[src/rtl/regfile_writeback_pkg.sv]
// Shared definitions for the register-file write-back path: default widths,
// write-back source encoding and the write buffer's occupancy states.
package regfile_writeback_pkg;

    localparam int DATA_W_DEF = 16;
    localparam int ADDR_W_DEF = 3;

    localparam logic WB_SRC_ALU = 1'b0;
    localparam logic WB_SRC_MEM = 1'b1;

    typedef enum logic [1:0] {
        EMPTY = 2'd0,
        ONE   = 2'd1,
        FULL  = 2'd2
    } occ_t;

endpackage

[src/rtl/wb_fifo2.sv]
// Two-entry {dst, data} write buffer with an occupancy FSM.
//
//   state | meaning
//   EMPTY | no write pending
//   ONE   | one write pending, slot rd_ptr holds it
//   FULL  | two writes pending, rd_ptr is the older one
//
// Besides the storage it reports what the head will be after the coming
// edge (nxt_*), so the owner can register the head without a cycle of lag.
module wb_fifo2
    import regfile_writeback_pkg::*;
#(
    parameter int DATA_W = DATA_W_DEF,
    parameter int ADDR_W = ADDR_W_DEF
) (
    input  logic                   clk,
    input  logic                   rst_n,
    input  logic                   push,
    input  logic [ADDR_W-1:0]      push_dst,
    input  logic [DATA_W-1:0]      push_data,
    input  logic                   pop,
    output occ_t                   state,
    output logic                   nxt_valid,
    output logic [ADDR_W-1:0]      nxt_dst,
    output logic [DATA_W-1:0]      nxt_data,
    output logic [1:0]             ent_valid,
    output logic [1:0][ADDR_W-1:0] ent_dst
);

    logic [1:0][DATA_W-1:0] ent_data;
    logic                   rd_ptr;
    logic                   wr_ptr;
    logic                   push_ok;
    logic                   pop_ok;

    assign push_ok = push && (state != FULL);
    assign pop_ok  = pop && (state != EMPTY);

    // Occupancy FSM, pointers and storage.
    always_ff @(posedge clk or negedge rst_n) begin
        if (!rst_n) begin
            state    <= EMPTY;
            rd_ptr   <= 1'b0;
            wr_ptr   <= 1'b0;
            ent_dst  <= '0;
            ent_data <= '0;
        end else begin
            if (push_ok) begin
                ent_dst[wr_ptr]  <= push_dst;
                ent_data[wr_ptr] <= push_data;
                wr_ptr           <= ~wr_ptr;
            end
            if (pop_ok) begin
                rd_ptr <= ~rd_ptr;
            end
            case (state)
                EMPTY:   if (push_ok) state <= ONE;
                ONE: begin
                    if (push_ok && !pop_ok)      state <= FULL;
                    else if (pop_ok && !push_ok) state <= EMPTY;
                end
                FULL:    if (pop_ok) state <= ONE;
                default: state <= EMPTY;
            endcase
        end
    end

    // Head as it will stand after the coming edge.
    always_comb begin
        nxt_valid = 1'b0;
        nxt_dst   = ent_dst[rd_ptr];
        nxt_data  = ent_data[rd_ptr];
        case (state)
            EMPTY: begin
                if (push_ok) begin
                    nxt_valid = 1'b1;
                    nxt_dst   = push_dst;
                    nxt_data  = push_data;
                end
            end
            ONE: begin
                if (pop_ok && push_ok) begin
                    nxt_valid = 1'b1;
                    nxt_dst   = push_dst;
                    nxt_data  = push_data;
                end else if (!pop_ok) begin
                    nxt_valid = 1'b1;
                end
            end
            FULL: begin
                nxt_valid = 1'b1;
                if (pop_ok) begin
                    nxt_dst  = ent_dst[~rd_ptr];
                    nxt_data = ent_data[~rd_ptr];
                end
            end
            default: nxt_valid = 1'b0;
        endcase
    end

    // Which slots currently hold a pending write.
    always_comb begin
        ent_valid = 2'b00;
        case (state)
            ONE:     ent_valid[rd_ptr] = 1'b1;
            FULL:    ent_valid = 2'b11;
            default: ent_valid = 2'b00;
        endcase
    end

endmodule

[src/rtl/regfile_writeback.sv]
// Write-back front of the register file: picks the result source, drops
// writes to the hardwired zero register, buffers up to two writes and
// presents them to the single write port with a we/grant handshake.
// Hazard flags let decode stall reads of registers with writes in flight.
module regfile_writeback
    import regfile_writeback_pkg::*;
#(
    parameter int DATA_W   = DATA_W_DEF,
    parameter int ADDR_W   = ADDR_W_DEF,
    parameter bit ZERO_REG = 1'b1
) (
    input  logic              clk,
    input  logic              rst_n,
    input  logic              wb_valid,
    output logic              wb_ready,
    input  logic              wb_sel,
    input  logic [ADDR_W-1:0] wb_dst,
    input  logic [DATA_W-1:0] aluout,
    input  logic [DATA_W-1:0] memdata,
    output logic              rf_we,
    output logic [ADDR_W-1:0] rf_waddr,
    output logic [DATA_W-1:0] rf_wdata,
    input  logic              rf_grant,
    input  logic [ADDR_W-1:0] rd_addr1,
    input  logic [ADDR_W-1:0] rd_addr2,
    output logic              pend1,
    output logic              pend2,
    output logic              busy
);

    occ_t                   state;
    logic                   push;
    logic                   pop;
    logic                   zero_drop;
    logic [DATA_W-1:0]      sel_data;
    logic                   nxt_valid;
    logic [ADDR_W-1:0]      nxt_dst;
    logic [DATA_W-1:0]      nxt_data;
    logic [1:0]             ent_valid;
    logic [1:0][ADDR_W-1:0] ent_dst;

    assign wb_ready  = (state != FULL);
    assign busy      = (state != EMPTY);
    assign sel_data  = (wb_sel == WB_SRC_MEM) ? memdata : aluout;
    // A zero-register write still completes its handshake; it just never lands.
    assign zero_drop = ZERO_REG && (wb_dst == '0);
    assign push      = wb_valid && wb_ready && !zero_drop;
    assign pop       = rf_we && rf_grant;

    wb_fifo2 #(
        .DATA_W (DATA_W),
        .ADDR_W (ADDR_W)
    ) u_fifo (
        .clk       (clk),
        .rst_n     (rst_n),
        .push      (push),
        .push_dst  (wb_dst),
        .push_data (sel_data),
        .pop       (pop),
        .state     (state),
        .nxt_valid (nxt_valid),
        .nxt_dst   (nxt_dst),
        .nxt_data  (nxt_data),
        .ent_valid (ent_valid),
        .ent_dst   (ent_dst)
    );

    // Registered copy of the buffer head; address/data hold while idle.
    always_ff @(posedge clk or negedge rst_n) begin
        if (!rst_n) begin
            rf_we    <= 1'b0;
            rf_waddr <= '0;
            rf_wdata <= '0;
        end else begin
            rf_we <= nxt_valid;
            if (nxt_valid) begin
                rf_waddr <= nxt_dst;
                rf_wdata <= nxt_data;
            end
        end
    end

    // Hazard compare against every pending entry, including the one on the port.
    always_comb begin
        pend1 = 1'b0;
        pend2 = 1'b0;
        for (int i = 0; i < 2; i++) begin
            if (ent_valid[i] && (ent_dst[i] == rd_addr1)) pend1 = 1'b1;
            if (ent_valid[i] && (ent_dst[i] == rd_addr2)) pend2 = 1'b1;
        end
    end

endmodule

[config.mk]
export PLATFORM = ihp-sg13g2
export DESIGN_NAME = regfile_writeback
export DESIGN_NICKNAME = d
export VERILOG_FILES = /design/src/rtl/regfile_writeback_pkg.sv /design/src/rtl/wb_fifo2.sv /design/src/rtl/regfile_writeback.sv
export SDC_FILE = /design/constraint.sdc
export NUM_CORES = 1
export LEC_CHECK = 0
export BUFFER_PORTS_ARGS = -buffer_cell sg13g2_buf_2
export CAP_MARGIN = 15
export CORE_UTILIZATION = 40
export CTS_CLUSTER_SIZE = 8
export DETAILED_ROUTE_END_ITERATION = 6
export HOLD_SLACK_MARGIN = 0.05
export PLACE_DENSITY = 0.69
export REMOVE_ABC_BUFFERS = 1
export SYNTH_ARGS = -nofsm -noshare
export SYNTH_HDL_FRONTEND = slang
export SYNTH_SLANG_ARGS = --single-unit
[constraint.sdc]
create_clock -name clk -period 2.7 [get_ports clk]
set_input_delay 0.405 -clock clk [delete_from_list [all_inputs] [get_ports clk]]
set_output_delay 0.405 -clock clk [all_outputs]
set_load 0.1 [all_outputs]
After elaboration in Yosys (flattened, before gate mapping). Index checks and enable logic that the tools add are counted.

Add/subtract/negate cells: 0. $mul: 0. Divide/modulo/power cells: 0. Order comparisons: 5. Equality and inequality tests: 10. Shift operators: 0. Mux-type cells: 39. Bitwise gates (word level): 2. Reduce and logical (&&, ||, !) cells: 21.

Operators by type and width (number): 16-bit two-way mux (9); 16-bit case mux with 3 select lines (1); 32-bit bitwise mux (1); 3-bit two-way mux (8); 16-bit demux with 1-bit select (1); 1-bit logical AND (14); 3-bit equality test (4); 3-bit case mux with 3 select lines (1); 1-bit two-way mux (8); 2-bit two-way mux (4); 6-bit bitwise mux (1); 1-bit by 2-bit less-than comparator with 1-bit output (second input constant) (3); 2-bit case mux with 3 select lines (1); 2-bit by 1-bit != test with 1-bit output (second input constant) (2); 2-bit case mux with 2 select lines (1); 3-bit demux with 1-bit select (1); 1-bit zero test (3); 3-bit zero test (1); 3-bit by 1-bit != test with 1-bit output (second input constant) (1); 1-bit case mux with 3 select lines (1); 3-bit AND reduction (1); 2-bit by 1-bit equality test with 1-bit output (second input constant) (1); 2-bit equality test (second input constant) (1); 1-bit greater-or-equal comparator (second input constant) (2); 5 further kinds (6).

Register bits: 62. Latch bits: 0. RAM bits: 0. Bits in read-only memories: 0. Bits of input ports: 46. Output and inout bits: 24. Word-level logic and storage cells: 87. Memories: 0.

Longest topological paths before layout. Gate-level depths: netlist (run 1).

Depth after elaboration: 9. Mapped depth: 8. Depth with buffers taken out: 5.

By module. Synthesis (run 1) repeated with hierarchy kept, for this count alone.

Cell total of the unflattened synthesis: 330. Area total of the unflattened synthesis: 6683.5 µm².

By module, submodules not included: wb_fifo2 (times used 1, cells an instance 247, area an instance 4587.9 µm², sequential area each 2057.5 µm²); regfile_writeback (times used 1, cells an instance 83, area an instance 2095.6 µm², sequential area each 979.8 µm²).

Worst setup path after synthesis (run 1). Ideal clock, no wire load.

Path type: input to output. Start: in rd_addr1[1]. End: out pend1. Arrival: 1.474 ns. Path slack: 0.821 ns. Cell stages on the path: 4. Path buffers: 0. Path through: xor2_1 -> nor3_1 -> a21oi_1 -> o21ai_1.

Longest elaborated chain between the ends: 4. Elaborated cells between the ends (all ways): 6.

RTL lines: start: declaration (RTL line regfile_writeback.sv:24) `input logic [ADDR_W-1:0] rd_addr1,`; 3-bit equality test (RTL line regfile_writeback.sv:88) `if (ent_valid[i] && (ent_dst[i] == rd_addr1)) pend1 = 1'b1;`; 1-bit logical AND (RTL line regfile_writeback.sv:88); 1-bit two-way mux (RTL line regfile_writeback.sv:88); 1-bit two-way mux * (RTL line regfile_writeback.sv:88); end: declaration (RTL line regfile_writeback.sv:26) `output logic pend1,`.

Every way passes the cells marked *; elsewhere a longest branch is shown, timed or not.

Worst setup path after layout (run 1).
Start: reg u_fifo.state[0]. End: out pend2.

Longest elaborated chain between the ends: 5. Elaborated cells between the ends (all ways): 7.

RTL lines: start: declaration (RTL line wb_fifo2.sv:22) `output occ_t state,`; start signal: assignment (RTL line wb_fifo2.sv:42) `state <= EMPTY;`; start signal: assignment (RTL line wb_fifo2.sv:57) `EMPTY: if (push_ok) state <= ONE;`; start signal: assignment (RTL line wb_fifo2.sv:59) `if (push_ok && !pop_ok) state <= FULL;`; 2-bit equality test or 2-bit by 1-bit equality test with 1-bit output (tied branches) (RTL line wb_fifo2.sv:104) `case (state)`; 2-bit case mux with 2 select lines * (RTL line wb_fifo2.sv:104); 1-bit logical AND (RTL line regfile_writeback.sv:89) `if (ent_valid[i] && (ent_dst[i] == rd_addr2)) pend2 = 1'b1;`; 1-bit two-way mux (RTL line regfile_writeback.sv:89); 1-bit two-way mux * (RTL line regfile_writeback.sv:89); end: declaration (RTL line regfile_writeback.sv:27) `output logic pend2,`.

Marked as above.

==> results of run 1 <==
## how the worst max path moves through the flow
stage | start | endpoint | slack, ps
detailed placement | wb_dst[1] | rf_wdata[15]$_DFFE_PN0P_ | 860
floorplan | u_fifo.rd_ptr$_DFFE_PN0P_ | pend1 | 570
finish | u_fifo.state[0]$_DFFE_PN0P_ | pend2 | 980
CTS | u_fifo.state[0]$_DFFE_PN0P_ | pend2 | 970
global route | u_fifo.state[0]$_DFFE_PN0P_ | pend2 | 880
global placement | wb_dst[1] | rf_wdata[15]$_DFFE_PN0P_ | 910
## routing by layer
| metal | up-vias | part of all wire, % | GRT usage [%] |
|---|---|---|---|
| Metal1 | 1522 | - | - |
| Metal2 | 1375 | 51 | 17.2 |
| Metal3 | 88 | 46 | 11.1 |
| Metal4 | 0 | 3.3 | 0.197 |
| Metal5 | - | 0 | 0 |
## cells by family after synthesis
family / count (synthesis) / synth area share [%]
xor gates and xnor gates: 13 / 2.76
muxes: 93 / 24.7
DFF: 62 / 44.4
buffers and inverters: 52 / 7.75
AOI/OAI and AO/OA: 50 / 8.32
and+or+nand+nor: 79 / 12.1
## stage by stage
stage | setup slack, ps | cells | util, %
after floorplan | 573 | 318 | -
after global placement | 907 | 430 | 44.1
after detailed placement | 858 | 430 | 44.1
after CTS | 967 | 449 | 46.5
after global routing | 883 | 449 | 46.5
final | 980 | 449 | 46.5
## cells in the final DEF, fill, tap and decap left out
cell type,instances
sg13g2_buf_4,1
sg13g2_dfrbpq_1,62
sg13g2_nand3b_1,16
sg13g2_buf_2,70
sg13g2_mux2_1,93
sg13g2_buf_1,42
sg13g2_nor3_1,5
sg13g2_inv_8,1
sg13g2_or3_1,1
sg13g2_nor2b_1,2
sg13g2_xor2_1,12
sg13g2_nor2b_2,1
sg13g2_and2_1,3
sg13g2_a21oi_1,5
sg13g2_nor3_2,1
sg13g2_inv_1,22
sg13g2_a21o_1,15
sg13g2_xnor2_1,1
sg13g2_or2_1,1
sg13g2_nand4_1,20
sg13g2_a22oi_1,19
sg13g2_nor2_1,1
sg13g2_nand2_1,4
sg13g2_a221oi_1,5
sg13g2_nand2_2,2
sg13g2_buf_8,16
sg13g2_nor4_1,2
sg13g2_nand3_1,17
sg13g2_nand2b_1,3
sg13g2_o21ai_1,6
## power by group through the flow
stage | Clock (mW) | Sequential [mW] | Combinational (mW)
after CTS | 0.720 | 2.15 | 2.21
after global placement | 0 | 2.14 | 2.16
after floorplan | 0 | 2.63 | 1.22
final | 0.706 | 2.14 | 2.20
after detailed placement | 0 | 2.15 | 2.21
after global routing | 0.759 | 2.19 | 2.37
## worst min-delay path, stage by stage (launching register included)
cell             delay (ps)
sg13g2_dfrbpq_1         170
sg13g2_inv_1             30
sg13g2_a22oi_1           50
## final cells by class
cell class	instances	share of cell area, %
clock buffers	17	5.04
inverters	21	1.63
multi-input cells	235	42.0
flip-flops and latches	62	39.1
clock inverters	2	0.140
repair buffers	112	12.1
## state kept, by name, summed over array words and instances, names as in the netlist
name and cells:
rf_waddr 3, u_fifo.ent_data 32, u_fifo.ent_dst 6, u_fifo.wr_ptr 1, rf_we 1, u_fifo.state 2
u_fifo.rd_ptr 1, rf_wdata 16
==> flow_results.org, run 1 <==
** Worst setup path
- The most numerous cell type found on the critical path is sg13g2_o21ai_1.
- The worst register-to-register path ends at u_fifo.ent_data[16]$_DFFE_PN0P_.
- Register-to-Register Path Depth :: 7
- Broken down by cell family, the worst path's largest delay share belongs to buffers and inverters.
- STA classifies the critical path startpoint as a flop.
- The number of buffers and inverters on the critical path is 2.
- For this run, the slowest stage of the critical path takes 250 ps.
- Crit path capture type :: primary output
- The slowest stage of the critical path belongs to the cell sg13g2_nor2b_2.
- Worst r2r src :: u_fifo.state[0]$_DFFE_PN0P_
- Across all register-to-register paths, the minimum setup slack is 1030 ps.
- Counting buffers and inverters, the worst setup path is 5 cells deep.
- By startpoint and endpoint, the worst setup path is classified as reg -> out.
- STA puts the critical path data arrival time at 1310 ps.
- Sequence of cells on the critical path :: buf_1, nor2b_2, o21ai_1, o21ai_1, buf_2
- Along the worst path, the maximum fanout reaches 7.
- Required time at the endpoint of the critical path :: 2300 ps

** Layout
- Cell area after layout :: 7780 um^2
- Area taken by multi-input logic gates :: 3270 um^2
- Final Net Count :: 495
- Diodes inserted :: 0
- Fraction of layout cells with a size suffix above 1 :: 20.5%
- Sequential cell area :: 3040 um^2
- From synthesis to final layout, the design area changed by 13.7%.
- Counting the fill cells in the layout gives 997.

** Routing
- The first routing iteration left 207 violations.
- After detailed routing, the total wire length is 13700 um.
- After detailed routing, the average wire length per cell comes to 30.5 um.
- The routed design uses 455 um of Metal4 wire.
- The routed design uses 6300 um of Metal3 wire.
- Drt via density :: 6.65
- Vias :: 2985
- Drc violations :: 0
- Remaining antenna violation count after routing :: 0
- The detailed router put a total of 6950 um of wire on Metal2.
- 1st-pass router iterations :: 4

** Power and ir drop
- Clock share of power :: 14.0%
- Of the total power, the share spent switching nets is 35.6%.
- Sw power :: 1.80 mW
- Internal Power :: 3.26 mW
- For this design the ratio of total power to cell area is 650 nW/um^2.
- Leakage power total :: 604 nW
- Per report_power, the sequential group accounts for 42.4% of the total.
- Peak VDD IR :: 0.00382 V
- Fraction of power consumed by combinational cells :: 43.6%
- After layout, the design draws a total of 5.05 mW.

** Timing
- Worst hold slack after final layout :: 297 ps
- The max-fanout violation count came to 1.
- Setup violations remaining at the end of the flow were counted as 0.
- After layout, the minimum clock period comes to 1720 ps.
- Number of failing hold endpoints at the final stage :: 0
- Adding up every negative setup slack in the final design gives 0 ps.
- Fin crit share :: 63.7%
- Maximum frequency from static timing analysis :: 0.582 GHz
- At the pin with the least slew margin, the transition time is 450 ps.
- RSZ-0062 raised after global routing :: no
- Headroom to the max-slew limit came out at 82.0%.
- Fin Clk Skew :: 4.65 ps
- Count of final max-slew check failures :: 0

** Floorplan
- Core Rows :: 34
- Total number of tap cells :: 0
- After floorplanning, the core was sized to cover 16700 um^2.
- Die area :: 27500 um^2
- 70 I/O pins were placed.
- Horizontal die dimension :: 166 um
- Measured along the y axis, the die boundary spans 166 um.
- Once the floorplan was initialized, standard cells occupied 40.9% of the core.

** Synthesis
- Primary FF master, synth :: sg13g2_dfrbpq_1
- Synthesis instantiated 31 different standard cells from the library.
- Cell types with the largest area share after synthesis :: sg13g2_dfrbpq_1 (44%), sg13g2_mux2_1 (25%), sg13g2_nand4_1 (3.2%)
- Post-synthesis instance area :: 6840 um^2
- Synth Warn # :: 1
- Each instance of the synthesized netlist takes up on average 19.6 um^2.
- The synthesized design spends more area on one cell type than any other, namely sg13g2_dfrbpq_1.
- Synthesized instance count :: 349
- Summing the sequential cell areas from Yosys gives 44.4% of the chip area.
- By count the netlist is led by sg13g2_mux2_1 (93), sg13g2_dfrbpq_1 (62), sg13g2_inv_1 (20), sg13g2_nand4_1 (20), sg13g2_a22oi_1 (19).
- In this run, synthesis produced a sequential element count of 62.
- The synthesized design devotes to its leading area cell type 44.4% of total area.
- By instance count, the leading cell after synthesis is sg13g2_mux2_1.

** Global route
- In the global route stage, overall resource usage came out at 6.92%.
- Remaining global-route overflow :: 0
- The initial antenna violation count came to 0.
- The number of global-route vias before repair came to 3219.
- Entering global routing, the biggest net connects 17 pins.
- The first global-routing pass estimated 21700 um of wire.

** Clock tree
- Clk Tree Root Cell :: sg13g2_buf_4
- In this run the deepest clock path goes through 2 buffers.
- Number of H-tree levels :: 4
- Clock tree synthesis inserted a total of 17 buffers.
- Clock sinks :: 62
- TritonCTS built the clock tree.
- In this run the post-CTS setup repair buffer count came out at 0.
- The clock reaches the later pin of the worst-skew pair after 330 ps.
- Post-cts resize count :: 0
- Hold-fix buffers, CTS :: 0
- After clock tree synthesis, the clock-pin slew on the worst setup and hold paths is 30 ps.

** Worst hold path
- In this run the worst hold path is classified as reg -> reg.
- The worst hold path was traced through 2 stages.
- In this run the most critical hold path is launched from rf_wdata[13]$_DFFE_PN0P_.
- The path with the worst hold slack has its endpoint at rf_wdata[13]$_DFFE_PN0P_.

** Place
- After detailed placement, the total cell area comes to 7370 um^2.
- Number of port buffers :: 69
- The HPWL after detailed placement is 10800 um.
- Weighted congestion at the end of routability-driven global placement :: 0.505

** Job
- Max-cap check violation count :: 0

** Status
- The final reports fail on max-fanout violations.
- Outcome :: finished, violations left
Note: power is estimated with default switching activity, not from simulation.
==> run 2: changes to the inputs <==
==> constraint.sdc (replaced) <==
create_clock -name clk -period 1.7 [get_ports clk]
set_input_delay 0.255 -clock clk [delete_from_list [all_inputs] [get_ports clk]]
set_output_delay 0.255 -clock clk [all_outputs]
set_load 0.1 [all_outputs]
==> run 2 against run 1 <==
The flow still finishes with violations (max-fanout violations). Routed wire length about the same. Non-clock buffer count increased by 9. Sequential power increased by 58%. Critical path depth unchanged. Total power increased by 60%. Largest power group unchanged.
==> flow_results.org, run 2 (synthesized netlist as in run 1, its figures left out) <==
** Floorplan
- Horizontal die dimension :: 166 um
- Starting Density :: 40.9%
- The die covers 27500 um^2.
- The die is 166 um tall.
- I/O pins :: 70
- Total number of tap cells :: 0
- Core Rows :: 34
- The total area inside the core boundary comes to 16700 um^2.

** Timing
- Number of failing setup endpoints in the final timing report :: 0
- The final-report max-slew violation count came to 0.
- Setup TNS :: 0 ps
- Across the routed clock network, the largest skew measured is 4.70 ps.
- Headroom to the max-slew limit came out at 88.5%.
- Static timing analysis puts the maximum clock frequency at 0.635 GHz.
- Final critical delay including setup and external delays :: 1580 ps
- RSZ-0062 raised after global routing :: no
- Dividing the final minimum period by the clock period gives 92.7%.
- The final count of hold timing violations is 0.
- Slew @ Worst Pin :: 287 ps
- The max-fanout violation count is 1.
- Worst Slack Setup Final :: 124 ps

** Status
- Outcome :: finished, violations left
- The checks that failed: max-fanout violations.

** Worst setup path
- STA classifies the critical path endpoint as a primary output.
- The worst setup path is launched from a flop.
- Type of the worst setup path :: reg -> out
- Arrival time of data at the critical path endpoint :: 1320 ps
- At the worst endpoint, the required time is 1440 ps.
- Of all nets on the critical path, the largest fanout is 5.

** Clock tree
- The tree is rooted in a sg13g2_buf_4.
- Num CTS Buffers :: 17
- Latest clock arrival within the worst-skew pair :: 330 ps
- Clock-pin slew on the worst setup and hold paths :: 30 ps
- TritonCTS built the clock tree.
- Number of H-tree levels :: 4
- Clock tree buffer depth :: 2
- Clock sinks :: 62

** Place
- Weighted congestion at the end of routability-driven global placement :: 0.502
- Setup WS pre-CTS :: 188 ps
- In this run the tool buffered the top-level ports with 69 buffer cells.
- Once placement completed, the tool counted placed cells totaling 437.
- HPWL after detailed placement :: 10700 um

** Global route
- The first global-routing pass estimated 22000 um of wire.
- Entering global routing, the biggest net connects 17 pins.
- Remaining global-route overflow :: 0
- Total global routing track utilization :: 7.07%
- The initial antenna violation count is 0.
- Vias in the first global route :: 3273

** Worst hold path
- The min-delay analysis places its worst path in the category in -> reg.

** Layout
- The library cells used most frequently in the layout, excluding fill and tap cells, are sg13g2_mux2_1 (93), sg13g2_buf_2 (73), sg13g2_dfrbpq_1 (62).
- Final Util :: 47.0%
- In the final layout, the registers with the most flip-flops are u_fifo.ent_data: 32 flops, rf_wdata: 16 flops, u_fifo.ent_dst: 6 flops.
- The finished layout holds 458 standard cells, fillers aside.
- Final Net Count :: 504
- Diodes inserted :: 0
- The register with the most flip-flops in the layout has 32 of them.
- Ranked by flip-flop count, first place goes to u_fifo.ent_data.
- The library cell used most frequently in the layout, excluding fill and tap cells, is sg13g2_mux2_1.
- From synthesis to final layout, the design area changed by 15.0%.
- The post-route netlist has 21.0% of its cells at a drive strength greater than 1.

** Routing
- Dividing the detail-routed via count by the number of cells gives 6.61.
- 1st-pass router iterations :: 4
- The routed design has 13700 um of wire.
- Routed wire per std cell :: 29.9 um
- In the routed design, unresolved DRC markers number 0.
- After the first detailed-routing iteration, the DRC count stood at 206.
- Once detail routing completed, the nets flagged for antenna violations numbered 0.
- Vias :: 3028

** Power and ir drop
- Power spread over the standard cell area amounts to 1030 nW/um^2.
- Leakage power total :: 603 nW
- Peak VDD IR :: 0.00808 V
- Overall power consumption after layout is estimated at 8.07 mW.

** Job
- The tool flagged a number of max-cap violations equal to 0.
run 2: worst paths after layout:
| check | start | to | slack, ps | cells after the start |
|---|---|---|---|---|
| hold / removal | wb_dst[2] | u_fifo.ent_dst[2]$_DFFE_PN0P_ | 150 | 2 |
| setup reg to reg | u_fifo.state[1]$_DFFE_PN0P_ | rf_wdata[15]$_DFFE_PN0P_ | 220 | 8 |
| setup / recovery | u_fifo.ent_dst[3]$_DFFE_PN0P_ | pend1 | 120 | 5 |
| hold reg to reg | rf_wdata[2]$_DFFE_PN0P_ | rf_wdata[2]$_DFFE_PN0P_ | 300 | 2 |
| max in group asynchronous | rst_n | u_fifo.ent_data[18]$_DFFE_PN0P_ | 980 | 3 |
| min in group asynchronous | rst_n | rf_wdata[1]$_DFFE_PN0P_ | 160 | 1 |
run 2: critical path, stage by stage (launching register included):
cell	delay, ps
sg13g2_dfrbpq_1	240
sg13g2_xor2_1	130
sg13g2_nor3_1	180
sg13g2_a21oi_1	110
sg13g2_o21ai_1	100
sg13g2_buf_2	230
run 2: cell type report:
cell class                 instances  area (um^2)
fill                             978         8850
clock inverter                     2         10.9
sequential                        62         3040
inverter                          21          127
multi-input combinational        235         3270
timing repair buffer             121         1030
clock buffer                      17          392
run 2: layer usage:
| metal | GRT usage [%] | routed length [um] |
|---|---|---|
| Metal5 | 0 | 0 |
| Metal4 | 0.230 | 535 |
| Metal3 | 11.7 | 6300 |
| Metal2 | 17.0 | 6860 |
run 2: through the flow:
step,hold slack [ps],cell area (um^2)
3_3_place_gp,290,7430
6_report,146,7860
5_1_grt,120,7860
2_1_floorplan,298,6430
3_5_place_dp,290,7430
4_1_cts,127,7830
run 2: where the power goes:
part | switching [mW] | total, mW | internal [mW]
registers | 0.373 | 3.39 | 3.02
clock network | 0.406 | 1.12 | 0.711
logic | 2.08 | 3.56 | 1.48
total | 2.86 | 8.07 | 5.21
run 2: what timing repair did:
item / CTS / global route
hold buffers: 0 / 0
setup buffers: 0 / 2
hold endpoints to repair: 0 / 0
gates resized for setup: 0 / 0
setup endpoints to repair: 0 / 1
==> run 3: changes to the inputs <==
==> constraint.sdc (replaced) <==
create_clock -name clk -period 1.7 [get_ports clk]
set_input_delay 0.085 -clock clk [delete_from_list [all_inputs] [get_ports clk]]
set_output_delay 0.085 -clock clk [all_outputs]
set_load 0.1 [all_outputs]
==> run 3 against run 2 <==
The flow still finishes with violations (max-fanout violations). Non-clock buffer count did not move. Die area did not move. Worst hold slack got worse by 75 ps. Final cell count did not move. Fmax rose by 2.8%. Combinational power barely moved. Via count fell by 2.2%. Largest power group unchanged.
==> flow_results.org, run 3 (synthesized netlist as in run 1, its figures left out) <==
** Status
- Outcome :: finished, violations left
- Violations in the final reports :: max-fanout violations

** Global route
- The initial antenna violation count came to 0.
- The first global-routing pass estimated 22100 um of wire.
- Vias in the first global route :: 3243
- For this run the aggregate overflow at the end of global routing stands at 0.
- In the global route stage, overall resource usage came out at 7.07%.
- Entering global routing, the biggest net connects 17 pins.

** Timing
- Number of failing hold endpoints at the final stage :: 0
- Final critical delay including setup and external delays :: 1530 ps
- Number of max-fanout violations in the final report :: 1
- On the final layout, the worst hold slack is 70.9 ps.
- Fin crit share :: 90.2%
- For this run, the top clock speed supported by timing is 0.652 GHz.
- Setup violations remaining at the end of the flow were counted as 0.
- RSZ-0062 raised after global routing :: no
- On the final layout, the worst clock skew is 5.22 ps.
- Once routing completed, OpenROAD measured the worst setup slack at 166 ps.
- At the pin with the least slew margin, the transition time is 442 ps.
- Max-slew headroom :: 82.4%
- Count of final max-slew check failures :: 0

** Routing
- Dividing the detail-routed via count by the number of cells gives 6.46.
- Summing over every cut layer, the via total after detailed routing is 2960.
- Drc violations :: 0
- In this run, the number of DRC markers left after iteration 0 of detailed routing was 155.
- Final wirelength :: 14000 um
- The first detailed-routing pass took 4 iterations.
- Dividing the detail-routed wire length by the instance count gives 30.5 um.
- The count of nets left with antenna violations once routing finished came out at 0.

** Power and ir drop
- Sw power :: 2.90 mW
- The internal power of the cells totals 5.21 mW.
- In this run, the combinational gates consume 44.1% of the power.
- Leakage power total :: 602 nW
- VDD sags by at most 0.0208 V.
- For this design the ratio of total power to cell area is 1030 nW/um^2.
- Clock share of power :: 13.9%
- Register share of total power :: 42.1%
- Net switching is 35.7% of the power.

** Job
- Max-cap violations in this run came to 0.

** Worst setup path
- Required time at the endpoint of the critical path :: 1620 ps
- Delay-heaviest family, CP :: buffers and inverters
- Setup slack of the most critical reg-to-reg path :: 360 ps
- Data on the critical path arrives at its endpoint at 1450 ps.
- The worst setup path is captured at a primary output.
- Buffers and inverters on the worst path :: 3
- Crit-path slowest cell :: sg13g2_dfrbpq_1
- Worst setup SP type :: flop
- Sequence of cells on the critical path :: buf_8, buf_1, nor4_1, a21oi_1, o21ai_1, buf_2
- Along the worst path, the maximum fanout reaches 8.
- The critical path in this run is classified as reg -> out.
- On the worst path, the slowest cell contributes a delay of 290 ps.

** Place
- Including well taps, the total number of placed cells is 434.
- Buffers placed on the I/O ports in this run total 69.
- Routability-driven placement finished with a final weighted congestion of 0.506.
- OpenSTA, run right after detailed placement, puts the worst setup slack at 356 ps.
- HPWL after detailed placement :: 10800 um
- Post-place instance area :: 7430 um^2

** Floorplan
- The floorplan step defined a core boundary enclosing 16700 um^2.
- During I/O placement, the number of pins put on the boundary was 70.
- Horizontal die dimension :: 166 um
- Vertical die dimension :: 166 um
- Core Rows :: 34
- Starting Density :: 40.9%
- The die covers 27500 um^2.
- Across the placement rows, the number of tap cells is 0.

** Clock tree
- Clk Tree Root Cell :: sg13g2_buf_4
- TritonCTS built the clock tree.
- The clock net in this run drives a total of 62 sinks.
- Buffers added to address setup during post-CTS repair amount to 0.
- Clock-pin slew on the worst setup and hold paths :: 30 ps
- In this run the deepest clock path goes through 2 buffers.
- Number of H-tree levels :: 4
- Num CTS Buffers :: 17
- At the later pin of the worst-skew pair, clock insertion delay measures 330 ps.

** Layout
- Compared with the post-synthesis result, the final layout area differs by 15.8%.
- Most common cell after layout, fill and taps aside :: sg13g2_mux2_1
- Flip-flop count of the largest register, all copies and words added :: 32
- Diodes inserted :: 0
- Largest reg by FF count :: u_fifo.ent_data
- For this run, the post-layout net count is 504.
- Fraction of layout cells with a size suffix above 1 :: 21.0%
- Most frequent cells in the layout :: sg13g2_mux2_1 (93), sg13g2_buf_2 (72), sg13g2_dfrbpq_1 (62)
- The largest registers in the layout are u_fifo.ent_data: 32 flops, rf_wdata: 16 flops, u_fifo.ent_dst: 6 flops.
- For this run, the number of standard cells in the final layout without fillers is 458.
- Cell area after layout :: 7910 um^2

** Worst hold path
- The path class of the tightest hold or removal check is in -> reg.
==> run 3: worst paths after layout <==
path	end	start	cells after the start
max reg2reg	rf_wdata[10]$_DFFE_PN0P_	u_fifo.state[0]$_DFFE_PN0P_	6
min reg2reg	rf_wdata[15]$_DFFE_PN0P_	rf_wdata[15]$_DFFE_PN0P_	2
max in group asynchronous	u_fifo.ent_dst[0]$_DFFE_PN0P_	rst_n	4
min	u_fifo.ent_data[27]$_DFFE_PN0P_	memdata[11]	3
min in group asynchronous	u_fifo.ent_data[16]$_DFFE_PN0P_	rst_n	2
max	pend2	u_fifo.rd_ptr$_DFFE_PN0P_	6
==> run 3: stage by stage <==
| stage | TNS [ps] | utilization, % | power [mW] |
|---|---|---|---|
| after global routing | 0 | 47.3 | 8.53 |
| after detailed placement | 0 | 44.4 | 6.99 |
| after CTS | 0 | 47.2 | 8.13 |
| after floorplan | -2250 | - | 6.11 |
| after global placement | 0 | 44.4 | 6.90 |
| final | 0 | 47.3 | 8.11 |
==> run 3: power by group through the flow <==
stage               Clock [mW]  Sequential [mW]  Combinational, mW
finish                    1.13             3.41               3.57
global route              1.21             3.49               3.82
CTS                       1.14             3.42               3.57
detailed placement           0             3.43               3.56
global placement             0             3.41               3.49
floorplan                    0             4.18               1.93
==> run 3: timing repair <==
action / CTS / global route
gates resized for setup: 0 / 0
hold buffers: 4 / 1
hold endpoints to repair: 11 / 1
==> run 3: cell type report <==
type,count,area [um^2]
timing repair buffer,121,1080
fill,964,8800
clock buffer,17,392
sequential,62,3040
inverter,21,127
clock inverter,2,10.9
multi-input combinational,235,3270
==> run 3: worst min-delay path: cells and delay by family <==
kind	cells	cell delay, ps
buffers and inverters	1	50
muxes	2	210
==> run 3: layer usage <==
| metal | track usage (%) | vias up | wire (um) |
|---|---|---|---|
| Metal1 | - | 1542 | - |
| Metal2 | 17.7 | 1372 | 7500 |
| Metal3 | 11.3 | 46 | 6300 |
| Metal4 | 0 | 0 | 192 |
| Metal5 | 0 | - | 0 |
